===== config.mk =====
export PLATFORM = asap7
export DESIGN_NAME = seq_block_subtractor
export DESIGN_NICKNAME = d
export VERILOG_FILES = /design/src/rtl/seq_block_subtractor.sv
export SDC_FILE = /design/constraint.sdc
export NUM_CORES = 1
export LEC_CHECK = 0
export BUFFER_PORTS_ARGS = -buffer_cell BUFx2_ASAP7_75t_R
export CAP_MARGIN = 30
export CORE_MARGIN = 1
export CORE_UTILIZATION = 48
export CORNER = BC
export DETAILED_ROUTE_END_ITERATION = 8
export PLACE_DENSITY = 0.75
export RECOVER_POWER = 100
export SLEW_MARGIN = 20
export SYNTH_ARGS = -nofsm -noshare
export SYNTH_HDL_FRONTEND = slang
export SYNTH_SLANG_ARGS = --single-unit

===== constraint.sdc =====
# times in ps, capacitances in fF
create_clock -name clk -period 403 [get_ports clk]
set_input_delay 40.3 -clock clk [delete_from_list [all_inputs] [get_ports clk]]
set_output_delay 40.3 -clock clk [all_outputs]
set_load 0.5 [all_outputs]

===== src/rtl/seq_block_subtractor.sv =====
// rtl/seq_block_subtractor.sv - multi-cycle block-serial W-bit subtractor (optional SUB_OVF_EN adds ovf)
module seq_block_subtractor #(
  parameter int W = 128,
  parameter int B = 4
) (
  input  logic         clk,
  input  logic         rst_n,
  input  logic         in_valid,
  output logic         in_ready,
  input  logic [W-1:0] a,
  input  logic [W-1:0] b,
  input  logic         bin,
  output logic         out_valid,
  input  logic         out_ready,
  output logic [W-1:0] diff,
  output logic         bout
`ifdef SUB_OVF_EN
  ,
  output logic         ovf
`endif
);

  localparam int NB = W / B;
  localparam int IW = (NB > 1) ? $clog2(NB) : 1;
  localparam logic [IW-1:0] LAST = IW'(NB - 1);

  localparam logic [1:0] IDLE = 2'd0;
  localparam logic [1:0] RUN  = 2'd1;
  localparam logic [1:0] DONE = 2'd2;

  logic [1:0]    state;
  logic [W-1:0]  a_reg;
  logic [W-1:0]  b_reg;
  logic [W-1:0]  diff_reg;
  logic          br;
  logic          bout_reg;
  logic [IW-1:0] idx;
  logic [B-1:0]  a_blk;
  logic [B-1:0]  b_blk;
  logic [B:0]    blk;
`ifdef SUB_OVF_EN
  logic          ovf_reg;
`endif

  // Current block slice and its subtraction; the MSB of blk is the block borrow-out
  always_comb begin
    a_blk = a_reg[idx*B +: B];
    b_blk = b_reg[idx*B +: B];
    blk   = {1'b0, a_blk} - {1'b0, b_blk} - {{B{1'b0}}, br};
  end

  // Control FSM, operand capture and block-serial borrow chain
  always_ff @(posedge clk or negedge rst_n) begin
    if (!rst_n) begin
      state    <= IDLE;
      a_reg    <= '0;
      b_reg    <= '0;
      diff_reg <= '0;
      br       <= 1'b0;
      bout_reg <= 1'b0;
      idx      <= '0;
`ifdef SUB_OVF_EN
      ovf_reg  <= 1'b0;
`endif
    end else begin
      case (state)
        IDLE: begin
          if (in_valid) begin
            a_reg <= a;
            b_reg <= b;
            br    <= bin;
            idx   <= '0;
            state <= RUN;
          end
        end
        RUN: begin
          diff_reg[idx*B +: B] <= blk[B-1:0];
          br <= blk[B];
          if (idx == LAST) begin
            bout_reg <= blk[B];
`ifdef SUB_OVF_EN
            // Top bit of the last block is the sign of the result
            ovf_reg  <= (a_reg[W-1] != b_reg[W-1]) && (blk[B-1] != a_reg[W-1]);
`endif
            idx   <= '0;
            state <= DONE;
          end else begin
            idx <= idx + 1'b1;
          end
        end
        DONE: begin
          if (out_ready) state <= IDLE;
        end
        default: state <= IDLE;
      endcase
    end
  end

  assign in_ready  = (state == IDLE);
  assign out_valid = (state == DONE);
  assign diff      = diff_reg;
  assign bout      = bout_reg;
`ifdef SUB_OVF_EN
  assign ovf       = ovf_reg;
`endif

endmodule


# After elaboration in Yosys (flattened, before gate mapping)
# Cells that the tools add are included.
# totals
latchBits	0
reg_bits	393
out_inout_bits	131
word_cells	37
inputBits	261
memories	0
ramBits	0
romBits	0
# classes
n_shift	4
addsub	4
reduce_logical	6
muxes	10
n_div	0
mul	0
bitwise	0
n_eq_ne	6
n_lt_le_gt_ge	0
# ops
operator	n
indexed part select 128 x 8 -> 4 bit	2
bitwise mux 128 bit	1
variable shift 4 x 34 -> 128 bit (first input constant)	1
indexed part select 4 x 34 -> 128 bit	1
negation 7 -> 34 bit	1
2-to-1 mux 5 bit	2
case mux 5 bit (2 select lines)	1
2-to-1 mux 2 bit	3
case mux 2 bit (3 select lines)	1
AND reduction 2 bit	3
adder 5 x 1 -> 5 bit (second input constant)	1
== test 5 bit (second input constant)	1
subtractor 4 x 4 -> 5 bit	1
subtractor 5 x 1 -> 5 bit	1
inequality test 2 bit (second input constant)	2
AND reduction 3 bit	1
== test 2 x 1 -> 1 bit (second input constant)	1
== test 2 bit (second input constant)	1
zero test 2 bit	1
inequality test 2 x 1 -> 1 bit (second input constant)	1
case mux 1 bit (2 select lines)	1
nonzero test 2 bit	1
2-to-1 mux 1 bit	1

# Longest topological paths before layout
# logic_depth
ltp_word	5
depth_mapped	20

# Worst setup path before layout
# OpenSTA, ideal clock, no wires.
# synth_path
path_type	register to register
start	register idx[1]
end	register diff_reg[113] (netlist: diff[113])
synth_period_minus_slack_ps	456.3
stages_incl_launch_ff	20
path_slack_ps	-53.3
arrival_time_ps	441.6
path_cell_list	DFFASRHQNx1 -> BUFx6f -> BUFx12f -> BUFx4f -> BUFx3 -> BUFx2 -> AND2x2 -> AO21x1 -> OA222x2 -> NAND2x1 -> OA211x2 -> AO21x1 -> OA21x2 -> FAx1 -> INVx1 -> FAx1 -> INVx1 -> AND2x2 -> BUFx2 -> OA21x2
# synth_via
elab_chain_cells	5
word_cells_on_any_way	8
cone_classes	add/sub: 3; shift: 4; mux: 1
# synth_rtl
item	line	text
start, declared	37	logic [IW-1:0] idx;
start signal, assigned	88	idx <= idx + 1'b1;
indexed part select 128 x 8 -> 4 bit (on tied branches)	47, 48	
subtractor 4 x 4 -> 5 bit	49	blk = {1'b0, a_blk} - {1'b0, b_blk} - {{B{1'b0}}, br};
subtractor 5 x 1 -> 5 bit	49	
indexed part select 4 x 34 -> 128 bit	77	diff_reg[idx*B +: B] <= blk[B-1:0];
bitwise mux 128 bit (*)	77	
end signal, assigned by index	77	
end, declared	34	logic [W-1:0] diff_reg;
# Every way passes the cells marked *; elsewhere a longest branch is shown, timed or not.
# A chain may end at the register's enable or synchronous reset.

# Final worst setup path
# layout_path
start	register idx[1]
end	register diff_reg[5] (netlist: diff[5])
# The elaborated chain is that of the path after synthesis.

==> flow_summary.yaml <==
worst_setup_path:
  ff2ff_setup_slack_ps: 6
  reg2regPathDepth: 17
  cp-end-kind: "flip-flop"
  slowest_delay_ps: 50
  regToRegStartpoint: "idx[1]"
  crit_top_cell: "AO21x1"
  cp_max_fo: 26
  path_class: "reg2reg"
  reg2reg_to: "diff[5]"
  cp-start-kind: "flip-flop"
  critical_path_required_ps: 457
  path_cells: "BUFx6f -> BUFx6f -> AND2x4 -> AO21x1 -> OA222x2 -> NAND2x1 -> OA211x2 -> AO21x1 -> OA21x2 -> FAx1 -> INVx1 -> FAx1 -> BUFx3 -> INVx1 -> AND2x4 -> BUFx3 -> AO21x1"
  crit_slowest_cell: "DFFASRHQNx1"
  cp_data_arrival_time_ps: 451
clock_tree:
  clk_pin_slew_worst_paths_ps: 17
  numClockSinks: 393
  cts.htree.levels: 1
  clk_latency_ps: 76
  cts_root_buf: "BUFx8"
  tritoncts: "built"
  clk_path_buf_depth: 3
  cts_buffers: 21
place:
  dp_hpwl_um: 5572
  post-place-ws_ps: 0.4458
  portBuffers: 391
  gp_congestion: 0.5977
die:
  rows: 90
  die_w_um: 26.42
  start_util_pct: 48.37
  dieArea_um2: 698.1
  die_y_um: 26.42
  coreArea_um2: 591.8
  io_pins: 392
final_layout:
  antenna_cells: 0
  register_area_um2: 149.0
  nNetsFinal: 3480
  drive_above_1_share_pct: 41.75
  fill_cells: 2726
  area_growth_syn_to_layout_pct: 32.82
  multi_input_comb_area_um2: 115.5
  finalCoreUtilization_pct: 64.25
timing:
  fin_ws_ps: 6.474
  drv_slew: 0
  tightest_slew_ps: 286.8
  final.min_clock_period_ps: 396.5
  finalSetupViolCount: 0
  max_freq_mhz: 2522
  skew_ps: 10.71
  slew_headroom_pct: 10.36
  fin_crit_sh_pct: 98.39
  hold_violations: 0
  tns_ps: 0
yosys:
  yosysWarnings: 1
  synth-seq-cells: 393
  synth_top_area_share_pct: 52.04
  syn_area_per_cell_um2: 0.1463
  synth.top_cells.by_area: "DFFASRHQNx1 52%, AO21x1 11%, NOR2x1 8.4%"
  synthesis.area_um2: 286.3
  syn_inst: 1957
  yosysSeqAreaShare_pct: 52.04
  synth_area_leader_cell: "DFFASRHQNx1"
  post_synth_num_cell_types: 40
grt:
  grt_max_degree: 78
  grt_first_pass_wirelength_um: 12390
  grt_busiest_layer: "M2"
  grt_remaining_overflow: 0
  grt_pass1_vias: 22432
  track_usage_pct: 13.83
  use_m2_pct: 31.41
  use_m4_pct: 3.305
  grt_use_m3_pct: 29.93
detailed_routing:
  wl_m4_um: 1175
  firstDrtPassIters: 4
  wl_per_cell_um: 2.440
  vias: 24041
  drc: 0
  wirelength_m2_um: 2604
  routed_wl_um: 8322
  first_iter_violations: 672
  wl_m3_um: 4235
  via_per_inst: 7.048
  ant_nets: 0
hold_path:
  hp-class: "in2reg"
  whs_path_depth: 4
  hold_end: "a_reg[5]"
  hold_start: "a[5]"
power_and_ir_drop:
  powerDensity_nw_per_um2: 24510
  total_power_mw: 9.320
  peakVddDrop_uv: 21460
  p_leak_nw: 179.8
run:
  maxCapViolCount: 0
outcome:
  status: "complete, no violations"
==> cells in the final DEF (no fill, tap or decap), types with 11 or more instances in the layout <==
| cell | count |
|---|---|
| OAI21x1 | 11 |
| DFFASRHQNx1 | 393 |
| BUFx3 | 40 |
| OR3x1 | 39 |
| OA211x2 | 52 |
| TIEHIx1 | 393 |
| AND3x1 | 27 |
| OA22x2 | 12 |
| INVx1 | 228 |
| NOR2x1 | 276 |
| BUFx16f | 19 |
| AO21x1 | 372 |
| OA21x2 | 67 |
| BUFx2 | 934 |
| AO221x1 | 18 |
| OA222x2 | 15 |
| AND2x2 | 129 |
| NAND2x1 | 89 |
| BUFx6f | 14 |
| AO31x2 | 20 |
==> critical path, delay by kind of cell, from the launching register on <==
kind,cells,cell delay (ps)
and+or+nand+nor,3,49
AOI/OAI and AO/OA,6,113
DFF,1,50
adders and majority gates,2,53
buffers and inverters,6,96
==> area by class of cell <==
class | count | area share, %
Tap cell | 180 | 1.380
Clock inverter | 10 | 0.3374
Sequential cell | 393 | 39.18
Multi-Input combinational cell | 1184 | 30.36
Timing Repair Buffer | 993 | 19.57
Tie cell | 393 | 4.521
Inverter | 231 | 2.669
Clock buffer | 27 | 1.979
==> synth_stat cells (all sizes together) <==
library cell	count
TIEHI	1
OA31	2
AND4	5
OA33	3
OR3	39
OR2	4
AOI21	1
OA22	12
AOI22	1
MAJ	3
OA21	67
AO221	18
AO222	3
NOR3	2
DFFASRHQN	393
BUF	148
AO31	20
NOR2	276
FA	2
AO21	372
AND2	131
AOI221	4
AND3	27
AOI211	1
OAI22	5
OA211	52
XNOR2	6
OA222	15
OR4	9
NAND2	90
INV	231
AO32	3
OAI21	11
==> per-layer routing <==
metal	vias to the layer above	share of wire (%)
M1	8518	-
M2	13011	31
M3	2220	51
M4	288	14
M5	2	3.6
M6	2	0.012
M7	-	0.036
==> per-stage QoR <==
stage | cells | instance area [um^2] | hold slack, ps
2_1_floorplan | 2349 | 304.2 | 23.40
3_3_place_gp | 2834 | 332.0 | 38.22
3_5_place_dp | 2834 | 332.0 | 39.30
4_1_cts | 3371 | 377.4 | 0.05073
5_1_grt | 3411 | 380.2 | -0.6085
6_report | 3411 | 380.2 | 1.011
==> timing repair <==
action                     in CTS  in global routing
gates cloned                    0                  0
hold buffers                  498                 38
setup endpoints to repair       8                 16
hold endpoints to repair      330                 38
setup buffers                   2                  1
gates resized for setup         0                  7
pin swaps                       1                  2
==> power by group <==
| group | internal (mW) | switching (mW) |
|---|---|---|
| clock network | 0.550 | 0.547 |
| logic | 2.56 | 2.80 |
| registers | 2.37 | 0.493 |
| total | 5.48 | 3.84 |
==> worst max path at each step <==
stage                 from  endpoint  slack [ps]  cells after the start
floorplan           idx[1]  diff[17]         -20                     19
global placement    idx[1]  diff[61]           3                     14
detailed placement  idx[1]   diff[5]         0.4                     14
CTS                 idx[0]   diff[5]          14                     15
global route        idx[1]  diff[69]          -4                     17
finish              idx[1]   diff[5]           6                     17
==> cell families after synthesis <==
family / after synthesis / share of synthesized area (%)
buf+inv: 379 / 7.655
flops: 393 / 52.04
xor+xnor: 6 / 0.3514
other cells: 1 / 0.01528
simple gates: 583 / 17.96
fa+ha+maj: 5 / 0.2801
compound gates: 590 / 21.70
No activity file was read; power rests on OpenSTA's default activity.
